### config.mk
export PLATFORM = ihp-sg13g2
export DESIGN_NAME = mips_cpu_mem_arbiter
export DESIGN_NICKNAME = d
export VERILOG_FILES = /design/src/rtl/mips_cpu_mem_arbiter.sv
export SDC_FILE = /design/constraint.sdc
export NUM_CORES = 1
export LEC_CHECK = 0
export ABC_CLOCK_PERIOD_IN_PS = 3200
export BUFFER_PORTS_ARGS = -buffer_cell sg13g2_buf_2
export CAP_MARGIN = 25
export CORE_AREA = 20 20 175 178
export CTS_CLUSTER_SIZE = 6
export DETAILED_ROUTE_END_ITERATION = 6
export DIE_AREA = 0 0 195 198
export PLACE_DENSITY = 0.81
export SLEW_MARGIN = 10
export SYNTH_ARGS = -nofsm -noshare
export SYNTH_HDL_FRONTEND = slang
export SYNTH_SLANG_ARGS = --single-unit
### constraint.sdc
create_clock -name clk -period 3.2 [get_ports clk]
set_input_delay 0.32 -clock clk [delete_from_list [all_inputs] [get_ports clk]]
set_output_delay 0.32 -clock clk [all_outputs]
set_load 0.02 [all_outputs]
### src/rtl/mips_cpu_mem_arbiter.sv
// Arbitrates the instruction-fetch and data ports of a MIPS core onto one
// memory port with waitrequest stalls; data wins unless fetch has lost three times in a row.
module mips_cpu_mem_arbiter (
  input  logic        clk,
  input  logic        reset,
  input  logic        clk_enable,
  input  logic        if_read,
  input  logic [31:0] if_address,
  output logic [31:0] if_readdata,
  output logic        if_valid,
  input  logic        data_read,
  input  logic        data_write,
  input  logic [31:0] data_address,
  input  logic [31:0] data_writedata,
  input  logic [3:0]  data_byteenable,
  output logic [31:0] data_readdata,
  output logic        data_valid,
  output logic        data_error,
  output logic [31:0] mem_address,
  output logic        mem_read,
  output logic        mem_write,
  output logic [31:0] mem_writedata,
  output logic [3:0]  mem_byteenable,
  input  logic [31:0] mem_readdata,
  input  logic        mem_waitrequest,
  output logic        busy,
  output logic [1:0]  dbg_state
);

  // Handshake: a requester holds its request level until it sees its
  // one-cycle *_valid pulse; the memory completes the access in the first
  // cycle mem_read/mem_write is high with mem_waitrequest low, and the
  // command stays frozen while waitrequest is high.
  typedef enum logic [1:0] {
    ST_IDLE      = 2'd0,
    ST_IF_ACCESS = 2'd1,
    ST_D_ACCESS  = 2'd2,
    ST_RESP      = 2'd3
  } state_t;

  state_t      state_q;
  logic [1:0]  starve_cnt_q;
  logic [1:0]  starve_cnt_d;
  logic [31:0] if_readdata_q;
  logic        if_valid_q;
  logic [31:0] data_readdata_q;
  logic        data_valid_q;
  logic        data_error_q;
  logic [31:0] mem_address_q;
  logic        mem_read_q;
  logic        mem_write_q;
  logic [31:0] mem_writedata_q;
  logic [3:0]  mem_byteenable_q;
  logic        busy_q;

  logic data_req;
  logic proto_err;
  logic fetch_wins;
  logic grant_fetch;
  logic grant_data;
  logic addr_lsb_unused;

  // Byte lanes travel on the byteenables; word addresses drop bits [1:0].
  assign addr_lsb_unused = ^{if_address[1:0], data_address[1:0]};

  always_comb begin
    data_req     = data_read | data_write;
    proto_err    = data_read & data_write;
    fetch_wins   = if_read & (~data_req | (starve_cnt_q == 2'd3));
    grant_fetch  = ~proto_err & fetch_wins;
    grant_data   = ~proto_err & data_req & ~fetch_wins;
    starve_cnt_d = starve_cnt_q;
    if (!if_read || grant_fetch) begin
      starve_cnt_d = 2'd0;
    end else if (grant_data && starve_cnt_q != 2'd3) begin
      starve_cnt_d = starve_cnt_q + 2'd1;
    end
  end

  always_ff @(posedge clk or posedge reset) begin
    if (reset) begin
      state_q          <= ST_IDLE;
      starve_cnt_q     <= 2'd0;
      if_readdata_q    <= 32'h0;
      if_valid_q       <= 1'b0;
      data_readdata_q  <= 32'h0;
      data_valid_q     <= 1'b0;
      data_error_q     <= 1'b0;
      mem_address_q    <= 32'h0;
      mem_read_q       <= 1'b0;
      mem_write_q      <= 1'b0;
      mem_writedata_q  <= 32'h0;
      mem_byteenable_q <= 4'b0000;
      busy_q           <= 1'b0;
    end else if (clk_enable) begin
      data_error_q <= 1'b0;
      case (state_q)
        ST_IDLE: begin
          starve_cnt_q <= starve_cnt_d;
          if (proto_err) begin
            data_error_q <= 1'b1;
          end else if (grant_fetch) begin
            mem_address_q    <= {if_address[31:2], 2'b00};
            mem_read_q       <= 1'b1;
            mem_write_q      <= 1'b0;
            mem_byteenable_q <= 4'b1111;
            busy_q           <= 1'b1;
            state_q          <= ST_IF_ACCESS;
          end else if (grant_data) begin
            mem_address_q    <= {data_address[31:2], 2'b00};
            mem_read_q       <= data_read;
            mem_write_q      <= data_write;
            mem_byteenable_q <= data_byteenable;
            if (data_write) begin
              mem_writedata_q <= data_writedata;
            end
            busy_q  <= 1'b1;
            state_q <= ST_D_ACCESS;
          end
        end
        ST_IF_ACCESS: begin
          if (!mem_waitrequest) begin
            if_readdata_q <= mem_readdata;
            mem_read_q    <= 1'b0;
            if_valid_q    <= 1'b1;
            state_q       <= ST_RESP;
          end
        end
        ST_D_ACCESS: begin
          if (!mem_waitrequest) begin
            // Writes leave the last read word visible to the core.
            if (mem_read_q) begin
              data_readdata_q <= mem_readdata;
            end
            mem_read_q   <= 1'b0;
            mem_write_q  <= 1'b0;
            data_valid_q <= 1'b1;
            state_q      <= ST_RESP;
          end
        end
        ST_RESP: begin
          if_valid_q   <= 1'b0;
          data_valid_q <= 1'b0;
          busy_q       <= 1'b0;
          state_q      <= ST_IDLE;
        end
        default: begin
          state_q <= ST_IDLE;
        end
      endcase
    end
  end

  assign if_readdata    = if_readdata_q;
  assign if_valid       = if_valid_q;
  assign data_readdata  = data_readdata_q;
  assign data_valid     = data_valid_q;
  assign data_error     = data_error_q;
  assign mem_address    = mem_address_q;
  assign mem_read       = mem_read_q;
  assign mem_write      = mem_write_q;
  assign mem_writedata  = mem_writedata_q;
  assign mem_byteenable = mem_byteenable_q;
  assign busy           = busy_q;
  assign dbg_state      = state_q;

endmodule

# == Word-level counts from Yosys, hierarchy flattened ==
# Index checks and enable logic that the tools add are counted.
# totals
reg_bits,142
wordCells,88
# op_classes
add_sub_neg,1
n_eq_ne,10
n_mux,29
bitwise,12
reduce_logical,23
# op_table
op,count
two-way mux 32 bit,2
AND reduction 4 bit,4
nonzero test 2 bit,7
two-way mux 1 bit,13
two-way mux 2 bit,6
AND reduction 3 bit,4
!= test 2 bit (second input constant),5
case mux 1 bit (2 select lines),5
AND reduction 5 bit,2
two-way mux 4 bit,2
== test 2 bit (second input constant),3
case mux 2 bit (3 select lines),1
AND reduction 6 bit,1
AND 1 bit,5
inverter 1 bit,5
!= test 3 bit (second input constant),1
adder 2 x 1 -> 2 bit (second input constant),1
== test 2 x 1 -> 1 bit (second input constant),1
logical NOT 2 bit,1
OR 1 bit,2
OR reduction 2 bit,1
logical AND 1 bit,1
logical NOT 1 bit,1
logical OR 1 bit,1

# == Longest topological paths before layout ==
# Gate-level depths: netlist of run 1.
# depth
ltp_word,10
mapped_depth,8
ltp_nobuf,4

# == Worst setup path before layout of run 1 ==
# Ideal clock, no wire load.
# synth_path
path_kind,input port to flip-flop
from,input port data_write
to,register mem_writedata_q[10] (netlist: mem_writedata[10])
setup_time_ns,0.122
arrival_time_ns,1.057
t_required_ns,3.078
path_slack_ns,2.020
cell_stages,7
cell_sequence,buf_8 nor2b_1 a22oi_1 nor4_2 buf_4 buf_8 mux2_1
# synth_between
elab_chain_cells,7
# synth_rtl
element,line_no,rtl
start: declaration,12,"input logic data_write,"
OR 1 bit,67,data_req = data_read | data_write;
inverter 1 bit,69,fetch_wins = if_read & (~data_req | (starve_cnt_q == 2'd3));
OR 1 bit,69,
AND 1 bit,69,
AND 1 bit / inverter 1 bit (equally long branches),"70, 71",
inverter 1 bit (no line) / AND 1 bit (equally long branches),n/a,
AND reduction 6 bit (no line) *,n/a,
end signal: assignment,115,mem_writedata_q <= data_writedata;
end: declaration,52,logic [31:0] mem_writedata_q;
# Mark *: on every way between the ends. The rest lies on a longest branch, timed or not.
# A chain may end at the register's enable or synchronous reset.

# == Final worst setup path of run 1 ==
# layout_path
from,register state_q[1] (netlist: dbg_state[1])
to,register mem_address_q[8] (netlist: mem_address[8])
# layout_between
elab_chain_cells,2
# layout_rtl
element,line_no,rtl
start: declaration,41,state_t state_q;
start signal: assignment,82,state_q <= ST_IDLE;
start signal: assignment,108,state_q <= ST_IF_ACCESS;
start signal: assignment,118,state_q <= ST_D_ACCESS;
logical NOT 2 bit,97,case (state_q)
AND reduction 4 bit (no line),n/a,
end signal: assignment,103,"mem_address_q <= {if_address[31:2], 2'b00};"
end signal: assignment,110,"mem_address_q <= {data_address[31:2], 2'b00};"
end: declaration,49,logic [31:0] mem_address_q;
# Every way passes these cells.

==> results.py, run 1 <==
metrics = {
    "routing": {
        "wl_per_cell_um": 33.6,
        "drc_errors": 0,
        "via_per_inst": 6.11,
        "drt-initial-drc-count": 287,
        "drt-pass1-iter-count": 4,
        "wl_um": 29800,
        "antenna_left": 0,
        "vias": 5413,
    },
    "sta": {
        "drv_fanout": 1,
        "hold_violations": 0,
        "post-route-period-util_pct": 51.8,
        "period_minus_slack_ps": 1660,
        "maxSlewViolCount": 0,
        "rsz0062_at_grt": "no",
        "skew_ps": 6.02,
        "fin_setup_tns_ps": 0,
        "setup_violations": 0,
        "timing.final.ws_setup_ps": 1540,
        "worstMarginPinSlew_ps": 426,
        "max_freq_mhz": 603,
        "maxSlewHeadroom_pct": 83.0,
    },
    "critical_path": {
        "crit_chain": "nor2_2 -> buf_1 -> buf_1 -> buf_1 -> buf_1 -> nand3b_1 -> nor4_1 -> a221oi_1",
        "cpMaxStageDelayCell": "dfrbpq_1",
        "worstSetupPathType": "register to register",
        "endpoint_kind": "register",
        "worst-r2r-cell-count": 8,
        "path_common_cell": "buf_1",
        "crit_fanout": 8,
        "cp.arrival_ps": 1890,
        "required_ps": 3430,
        "cp_slowest_stage_delay_ps": 250,
        "worst_setup_path_start_kind": "register",
    },
    "clock_tree": {
        "cts_setup_buffers": 0,
        "cts_num_sinks": 140,
        "insertion_delay_ps": 370,
        "clkTransAtPathRegs_ps": 20,
        "cts_buffer_depth": 3,
        "numCtsBuffers": 49,
        "cts_tree": "built",
        "hold_buffers": 0,
        "cts_resized": 0,
        "cts-root-buf": "buf_8",
        "htree_levels": 5,
    },
    "global_route": {
        "grt_antenna_before_repair": 0,
        "grt_usage_pct": 10.2,
        "grt_max_degree": 17,
        "grt_first_pass_wirelength_um": 44400,
        "grt_pass1_vias": 5678,
        "grt_overflow_total": 0,
    },
    "floorplan": {
        "die_x_um": 195,
        "row_count": 41,
        "start_util_pct": 48.9,
        "core-area_um2": 24000,
        "ios": 279,
        "die_h_um": 198,
        "die_area_um2": 38600,
        "tapCellCount": 0,
    },
    "run_status": {
        "failed_checks": "fanout limit",
        "status": "finished with violations",
    },
    "final_layout": {
        "final_cell_mix": "buf_2 (273), dfrbpq_1 (140), mux2_1 (98), buf_1 (81), inv_1 (55)",
        "drive_gt1_share_pct": 37.2,
        "num-fill-cells": 1097,
        "syn2layout_area_growth_pct": 33.4,
        "nets": 1015,
        "final_common_cell": "buf_2",
        "diodes": 0,
    },
    "pwr": {
        "p_per_area_nw_per_um2": 514,
        "irDropWorstVdd_uv": 7810,
        "p_leak_nw": 657,
        "finalPower_mw": 8.03,
    },
    "yosys": {
        "syn_inst": 524,
        "yosysSeqAreaShare_pct": 58.5,
        "ys_ff_latch": 140,
        "syn-cell-area_um2": 11700,
        "yosys_warnings": 1,
        "avgSynthCellArea_um2": 22.4,
        "synth_cell_type_count": 32,
    },
    "run": {
        "drv_cap": 0,
    },
    "placed_design": {
        "place_worst_setup_slack_ps": 1380,
        "dp_hpwl_um": 23900,
        "port_buffers": 272,
        "gp_congestion": 0.635,
    },
    "hold_path": {
        "hold_depth": 3,
        "hp-class": "input pin to register",
    },
}
area by class of cell:
type,count,area (µm²),area share [%]
multi-input combinational,286,3890,24.9
inverter,43,234,1.50
timing repair buffer,354,3060,19.6
sequential,140,6860,43.9
tie,2,14.5,0.0929
clock buffer,49,1500,9.62
clock inverter,12,65.3,0.418
report_power, final:
part	internal, mW	total, mW	switching, mW
registers	3.49	3.80	0.314
logic	0.940	2.11	1.17
clock network	1.49	2.12	0.625
state kept, by name, indices dropped and copies added (netlist names):
signal          cells
data_readdata      32
if_readdata        32
mem_writedata      32
mem_address        30
mem_byteenable      4
dbg_state           2
starve_cnt_q        2
busy                1
data_error          1
data_valid          1
if_valid            1
mem_read            1
mem_write           1
cell usage after synthesis:
library cell | number | share of area, %
a21o_1 | 4 | 0.43
buf_8 | 15 | 3.0
buf_4 | 9 | 1.1
nand3_1 | 3 | 0.23
nor3_1 | 32 | 2.5
nand2b_1 | 4 | 0.31
nand4_1 | 4 | 0.37
nand3b_1 | 30 | 3.3
a21oi_2 | 1 | 0.12
nand2_1 | 6 | 0.37
tielo | 1 | 0.062
or2_1 | 3 | 0.23
or3_1 | 2 | 0.22
nor2_2 | 1 | 0.093
nor2b_1 | 4 | 0.31
and2_1 | 1 | 0.077
nor4_1 | 34 | 3.2
a21oi_1 | 11 | 0.85
dfrbpq_1 | 140 | 59
nor4_2 | 1 | 0.19
and3_2 | 1 | 0.11
a22oi_1 | 1 | 0.093
mux2_1 | 98 | 15
xor2_1 | 2 | 0.25
buf_2 | 14 | 1.1
a221oi_1 | 31 | 3.8
nor3_2 | 2 | 0.28
inv_1 | 43 | 2.0
buf_1 | 16 | 0.99
o21ai_1 | 6 | 0.46
nor2_1 | 2 | 0.12
nand2_2 | 2 | 0.19
per-layer routing:
metal	wire [µm]	GRT usage, %
Metal4	420	0.0698
Metal2	16000	25.8
Metal3	13400	16.0
Metal5	2	0
kinds of logic after synthesis:
logic type / share of synthesized area [%]
AO/OA/AOI/OAI: 5.81
buffers and inverters: 8.21
other: 0.0619
AND/OR/NAND/NOR: 12.0
flip-flops: 58.5
XOR/XNOR: 0.248
multiplexers: 15.2
path summary, 6_finish.rpt:
check                                    from           endpoint  slack [ps]
max                              dbg_state[1]     mem_address[8]        1540
min                        data_byteenable[3]  mem_byteenable[3]         140
max reg2reg                      dbg_state[1]     mem_address[8]        1540
min reg2reg                 mem_byteenable[0]  mem_byteenable[0]         300
max in group asynchronous               reset     if_readdata[9]        1970
min in group asynchronous               reset  mem_writedata[21]         270
worst max-delay path, delay by kind of cell (launching register included):
family / cells / cell delay (ps)
AO/OA/AOI/OAI: 1 / 70
AND/OR/NAND/NOR: 3 / 460
flip-flops: 1 / 250
buffers and inverters: 4 / 750
per-stage QoR:
step	std cells	hold slack, ps	cell area (µm²)	utilization [%]
floorplan	525	289	11700	-
global placement	825	281	14100	58.7
detailed placement	825	290	14100	58.7
CTS	886	114	15600	65.3
global route	886	120	15600	65.3
finish	886	143	15600	65.3
(Power assumes the default switching activity.)
==> inputs of run 2 (changes only) <==
- ABC_CLOCK_PERIOD_IN_PS: 3200 -> 1700
- clock period: 3.2 -> 1.7 ns (I/O delays scaled with it)
==> run 2 against run 1 <==
- the flow still finishes with violations (fanout limit)
- die area unchanged
- sequential share of layout area shrank 2.9 points
- via count rose by 11%
- flip-flop and latch count did not move
- hold slack worse by 130 ps
- clock skew grew 15 ps
- critical endpoint is now mem_address[21]
- cell area rose by 7.1%
==> results.py, run 2 (synthesis gave the netlist of run 1 again) <==
metrics = {
    "pwr": {
        "irDropWorstVdd_uv": 8040,
        "pwr-share-comb_pct": 27.1,
        "netSwitchingFraction_pct": 27.4,
        "switchingPower_mw": 4.24,
        "clockPowerShare_pct": 26.2,
        "internal-power_mw": 11.2,
        "p_seq_share_pct": 46.7,
        "p_per_area_nw_per_um2": 924,
        "p_leak_nw": 605,
    },
    "global_route": {
        "grt_max_degree": 17,
        "groute.layer.metal2.usage_pct": 29.5,
        "metal3_usage_pct": 16.6,
        "grt_antenna_before_repair": 1,
        "grt_first_pass_wirelength_um": 48400,
        "use_metal4_pct": 0.524,
        "grt_pass1_vias": 6068,
        "busiest_layer": "Metal2",
        "grt_overflow_total": 0,
        "grt_usage_pct": 11.2,
    },
    "routing": {
        "drt-pass1-iter-count": 5,
        "wl_per_cell_um": 36.0,
        "drc_errors": 0,
        "via_per_inst": 6.29,
        "wl_metal4_um": 1670,
        "antenna_left": 0,
        "vias": 6034,
        "wl_metal2_um": 18600,
        "drt-initial-drc-count": 407,
        "metal3_length_um": 14200,
        "wl_um": 34500,
    },
    "clock_tree": {
        "clkTransAtPathRegs_ps": 30,
        "cts-root-buf": "buf_8",
        "cts_buffer_depth": 3,
        "htree_levels": 5,
        "numCtsBuffers": 49,
        "cts_num_sinks": 140,
        "insertion_delay_ps": 380,
        "cts_resized": 0,
        "cts_tree": "built",
    },
    "run_status": {
        "failed_checks": "fanout limit",
        "status": "finished with violations",
    },
    "sta": {
        "worstMarginPinSlew_ps": 478,
        "maxSlewViolCount": 0,
        "hold_violations": 0,
        "timing.final.ws_setup_ps": 210,
        "skew_ps": 20.8,
        "setup_violations": 0,
        "max_freq_mhz": 671,
        "maxSlewHeadroom_pct": 80.9,
        "rsz0062_at_grt": "no",
        "drv_fanout": 1,
        "post-route-period-util_pct": 87.7,
        "fin_hold_ws_ps": 15.8,
        "period_minus_slack_ps": 1490,
        "fin_setup_tns_ps": 0,
    },
    "critical_path": {
        "crit_fanout": 8,
        "startpoint": "dbg_state[0]",
        "r2r-start": "dbg_state[0]",
        "required_ps": 1900,
        "cp.arrival_ps": 1690,
        "cpMaxStageDelayCell": "nand4_1",
        "endpoint_kind": "register",
        "cp_slowest_stage_delay_ps": 460,
        "worstSetupPathType": "register to register",
        "r2r_slack_ps": 210,
        "worst-r2r-cell-count": 4,
        "crit_chain": "nor2_2 -> nand4_1 -> buf_1 -> a221oi_1",
        "worst_setup_path_start_kind": "register",
    },
    "run": {
        "drv_cap": 0,
    },
    "floorplan": {
        "tapCellCount": 0,
        "die_x_um": 195,
        "start_util_pct": 48.9,
        "ios": 279,
        "die_area_um2": 38600,
        "core-area_um2": 24000,
        "row_count": 41,
        "die_h_um": 198,
    },
    "final_layout": {
        "num-fill-cells": 1042,
        "final_cell_count_no_fill": 959,
        "drive_gt1_share_pct": 35.3,
        "nets": 1088,
        "diodes": 0,
        "syn2layout_area_growth_pct": 42.9,
        "final_common_cell": "buf_2",
        "final_cell_mix": "buf_2 (280), dfrbpq_1 (140), mux2_1 (98), buf_1 (84), dlygate4sd3_1 (62)",
    },
    "hold_path": {
        "hp-class": "input pin to register",
        "hold_depth": 3,
        "min-delay-start": "data_byteenable[0]",
    },
    "placed_design": {
        "gp_congestion": 0.631,
        "dp_hpwl_um": 24000,
        "post-place-cells": 836,
        "port_buffers": 272,
        "place_worst_setup_slack_ps": 229,
    },
}
[run 2: worst max-delay path: cells and delay by family, from the launching register on]
kind / cells / cell delay (ps)
and+or+nand+nor: 2 / 630
buffers and inverters: 1 / 240
DFF: 1 / 230
AOI/OAI and AO/OA: 1 / 210
[run 2: layer usage]
layer   share of wire (%)  up-vias
Metal1                  -     2866
Metal2                 54     2897
Metal3                 41      269
Metal4                4.8        2
Metal5             0.0058        -
[run 2: layout make-up]
class | instances | area [µm²] | area share (%)
clock buffers | 49 | 1500 | 8.98
clock inverters | 12 | 65.3 | 0.390
inverters | 43 | 236 | 1.41
multi-input cells | 286 | 3890 | 23.2
flip-flops and latches | 140 | 6860 | 41.0
tie cells | 2 | 14.5 | 0.0867
repair buffers | 427 | 4180 | 24.9
[run 2: power by group through the flow]
stage / Combinational [mW] / Sequential, mW / Clock, mW
2_1_floorplan: 1.49 / 7.89 / 0
3_3_place_gp: 3.92 / 7.09 / 0
3_5_place_dp: 4.02 / 7.15 / 0
4_1_cts: 4.14 / 7.17 / 4.02
5_1_grt: 4.46 / 7.33 / 4.24
6_report: 4.19 / 7.22 / 4.06
[run 2: timing repair]
action,in CTS,in global routing
setup buffers,0,0
hold endpoints to repair,73,9
hold buffers,56,6
[run 2: metrics by stage]
step | power, mW | cell area [µm²] | util (%)
after floorplan | 9.38 | 11700 | -
after global placement | 11.0 | 14200 | 59.1
after detailed placement | 11.2 | 14200 | 59.1
after CTS | 15.3 | 16600 | 69.5
after global routing | 16.0 | 16700 | 69.9
final | 15.5 | 16700 | 69.9
[run 2: worst paths after layout]
check / to
setup / recovery: mem_address[21]
hold / removal: mem_byteenable[0]
setup reg to reg: mem_address[21]
hold reg to reg: mem_byteenable[2]
max in group asynchronous: if_readdata[31]
min in group asynchronous: mem_writedata[3]
==> inputs of run 3 (changes only) <==
- ABC_AREA: not set -> 1
==> run 3 against run 2 <==
- the flow still finishes with violations (fanout limit)
- clock power shrank 2%
- global-route usage decreased by 0.88 points
- power is 2.3% lower
- core utilization grew 0.12 points
- clock-buffer cell count did not move
- cell area increased by 0.17%
- sequential share of layout area down 0.071 points
- die area is the same
- critical path depth rose by 5
- worst setup slack improved by 63 ps
- synthesized area increased by 0.87%
- via count up 5.3%
- critical endpoint is now mem_address[25]
==> results.py, run 3 <==
metrics = {
    "run_status": {
        "status": "finished with violations",
        "failed_checks": "fanout limit",
    },
    "clock_tree": {
        "cts_buffer_depth": 3,
        "numCtsBuffers": 49,
        "htree_levels": 5,
        "clkTransAtPathRegs_ps": 20,
        "cts_setup_buffers": 0,
        "cts-root-buf": "buf_8",
        "cts_resized": 0,
        "cts_tree": "built",
        "insertion_delay_ps": 370,
        "cts_num_sinks": 140,
        "hold_buffers": 65,
    },
    "critical_path": {
        "worst_r2r_endpoint": "mem_address[25]",
        "worstSetupPathType": "register to register",
        "endpoint_kind": "register",
        "r2r_slack_ps": 270,
        "crit_end": "mem_address[25]",
        "cp.arrival_ps": 1660,
        "cp_slowest_stage_delay_ps": 240,
        "path_common_cell": "buf_1",
        "startpoint": "dbg_state[1]",
        "worst_setup_path_start_kind": "register",
        "crit_chain": "nor2_2 -> nand2_2 -> inv_2 -> nand3_1 -> buf_1 -> buf_1 -> buf_1 -> nand2_1 -> nand2_1",
        "crit_fanout": 8,
        "required_ps": 1940,
        "r2r-start": "dbg_state[1]",
        "cpMaxStageDelayCell": "dfrbpq_1",
        "worst-r2r-cell-count": 9,
    },
    "yosys": {
        "synth_flop_cell": "dfrbpq_1",
        "ys_ff_latch": 140,
        "synth_cell_type_count": 24,
        "synth.top_cell.area_share_pct": 58.0,
        "yosysSeqAreaShare_pct": 58.0,
        "syn-cell-area_um2": 11800,
        "synthTopCellsByArea": "dfrbpq_1 (58%), nand2_1 (7.9%), o21ai_1 (5.3%)",
        "syn_inst": 713,
        "yosys-top-cells-count": "dfrbpq_1 (140), nand2_1 (129), inv_1 (111)",
        "yosys_warnings": 1,
        "yosysTopAreaCell": "dfrbpq_1",
        "synth.most_common_cell": "dfrbpq_1",
        "avgSynthCellArea_um2": 16.6,
    },
    "global_route": {
        "grt_pass1_vias": 6489,
        "grt_max_degree": 17,
        "grt_overflow_total": 0,
        "grt_antenna_before_repair": 0,
        "grt_first_pass_wirelength_um": 45700,
        "grt_usage_pct": 10.4,
    },
    "final_layout": {
        "drive_gt1_share_pct": 30.6,
        "diodes": 0,
        "nets": 1281,
        "multi_input_area_um2": 3530,
        "final_cell_mix": "buf_2 (276), dfrbpq_1 (140), nand2_1 (129), inv_1 (122), buf_1 (85)",
        "final_common_cell": "buf_2",
        "final_cell_count_no_fill": 1152,
        "num-fill-cells": 1045,
        "seqCellArea_um2": 6860,
        "syn2layout_area_growth_pct": 41.9,
    },
    "sta": {
        "worstMarginPinSlew_ps": 317,
        "fin_setup_tns_ps": 0,
        "setup_violations": 0,
        "maxSlewHeadroom_pct": 87.3,
        "skew_ps": 7.16,
        "max_freq_mhz": 700,
        "period_minus_slack_ps": 1430,
        "hold_violations": 0,
        "fin_hold_ws_ps": 15.2,
        "drv_fanout": 1,
        "post-route-period-util_pct": 84.0,
        "rsz0062_at_grt": "no",
        "timing.final.ws_setup_ps": 272,
        "maxSlewViolCount": 0,
    },
    "placed_design": {
        "place_worst_setup_slack_ps": 277,
        "port_buffers": 272,
        "dp_hpwl_um": 22300,
        "post-place-cells": 1026,
        "gp_congestion": 0.595,
    },
    "floorplan": {
        "start_util_pct": 49.3,
        "tapCellCount": 0,
        "die_area_um2": 38600,
        "ios": 279,
        "row_count": 41,
        "core-area_um2": 24000,
        "die_h_um": 198,
        "die_x_um": 195,
    },
    "pwr": {
        "p_per_area_nw_per_um2": 901,
        "finalPower_mw": 15.1,
        "irDropWorstVdd_uv": 12400,
        "p_leak_nw": 606,
    },
    "routing": {
        "drt-initial-drc-count": 327,
        "vias": 6353,
        "drt-pass1-iter-count": 5,
        "via_per_inst": 5.51,
        "wl_per_cell_um": 26.4,
        "antenna_left": 0,
        "drc_errors": 0,
        "wl_um": 30400,
    },
    "hold_path": {
        "hp-class": "input pin to register",
    },
    "run": {
        "drv_cap": 0,
    },
}
## run 3: cell types whose count changed after synthesis, moves of 31 or more
cell	previous run	this run
nor4_1	34	0
o21ai_1	6	69
nor2_1	2	41
a221oi_1	31	0
nand2_1	6	129
nand3_1	3	36
inv_1	43	111
mux2_1	98	0
nor3_1	32	1
## run 3: worst max-delay path: cells and delay by family, from the launching register on
kind | cells | cell delay (ps)
simple gates | 5 | 490
buf+inv | 4 | 570
flops | 1 | 240
## run 3: layout make-up
| cell class | count | area share [%] |
|---|---|---|
| Clock buffer | 49 | 8.97 |
| Clock inverter | 12 | 0.389 |
| Inverter | 113 | 3.72 |
| Multi-Input combinational cell | 410 | 21.0 |
| Sequential cell | 140 | 40.9 |
| Tie cell | 2 | 0.0865 |
| Timing Repair Buffer | 426 | 24.9 |
## run 3: layer usage
metal,part of all wire [%],global-route usage (%),routed length (µm),up-vias
Metal4,4.5,0.535,1360,0
Metal3,41,15.2,12500,209
Metal2,54,27.4,16600,2910
Metal5,0,0,0,-
Metal1,-,-,-,3234
## run 3: stage by stage
stage | cell area [µm²] | utilization (%)
after floorplan | 11800 | -
after CTS | 16800 | 70.0
final | 16800 | 70.0
after global placement | 14100 | 59.1
after detailed placement | 14100 | 59.1
after global routing | 16800 | 70.0
## run 3: logic make-up (layout without fill, tap and decap cells)
kind of cell,after synthesis,in the layout,synth area share [%]
and+or+nand+nor,297,297,21.0
DFF,140,140,58.0
xor gates and xnor gates,1,1,0.123
AOI/OAI and AO/OA,112,112,8.67
other,1,2,0.0614
buffers and inverters,162,600,12.1
## run 3: power breakdown
group / internal, mW / switching [mW]
Clock: 2.81 / 1.16
Combinational: 1.56 / 2.40
Sequential: 6.61 / 0.580
## run 3: worst min path at each step
| stage | start | to | slack (ps) | cells after the start |
|---|---|---|---|---|
| detailed placement | if_readdata[19] | if_readdata[19] | 280 | 2 |
| finish | mem_readdata[9] | if_readdata[9] | 20 | 3 |
| floorplan | starve_cnt_q[1] | starve_cnt_q[1] | 270 | 2 |
| global route | mem_readdata[9] | if_readdata[9] | 7 | 3 |
| CTS | mem_readdata[9] | if_readdata[9] | 2 | 3 |
| global placement | if_readdata[20] | if_readdata[20] | 280 | 2 |
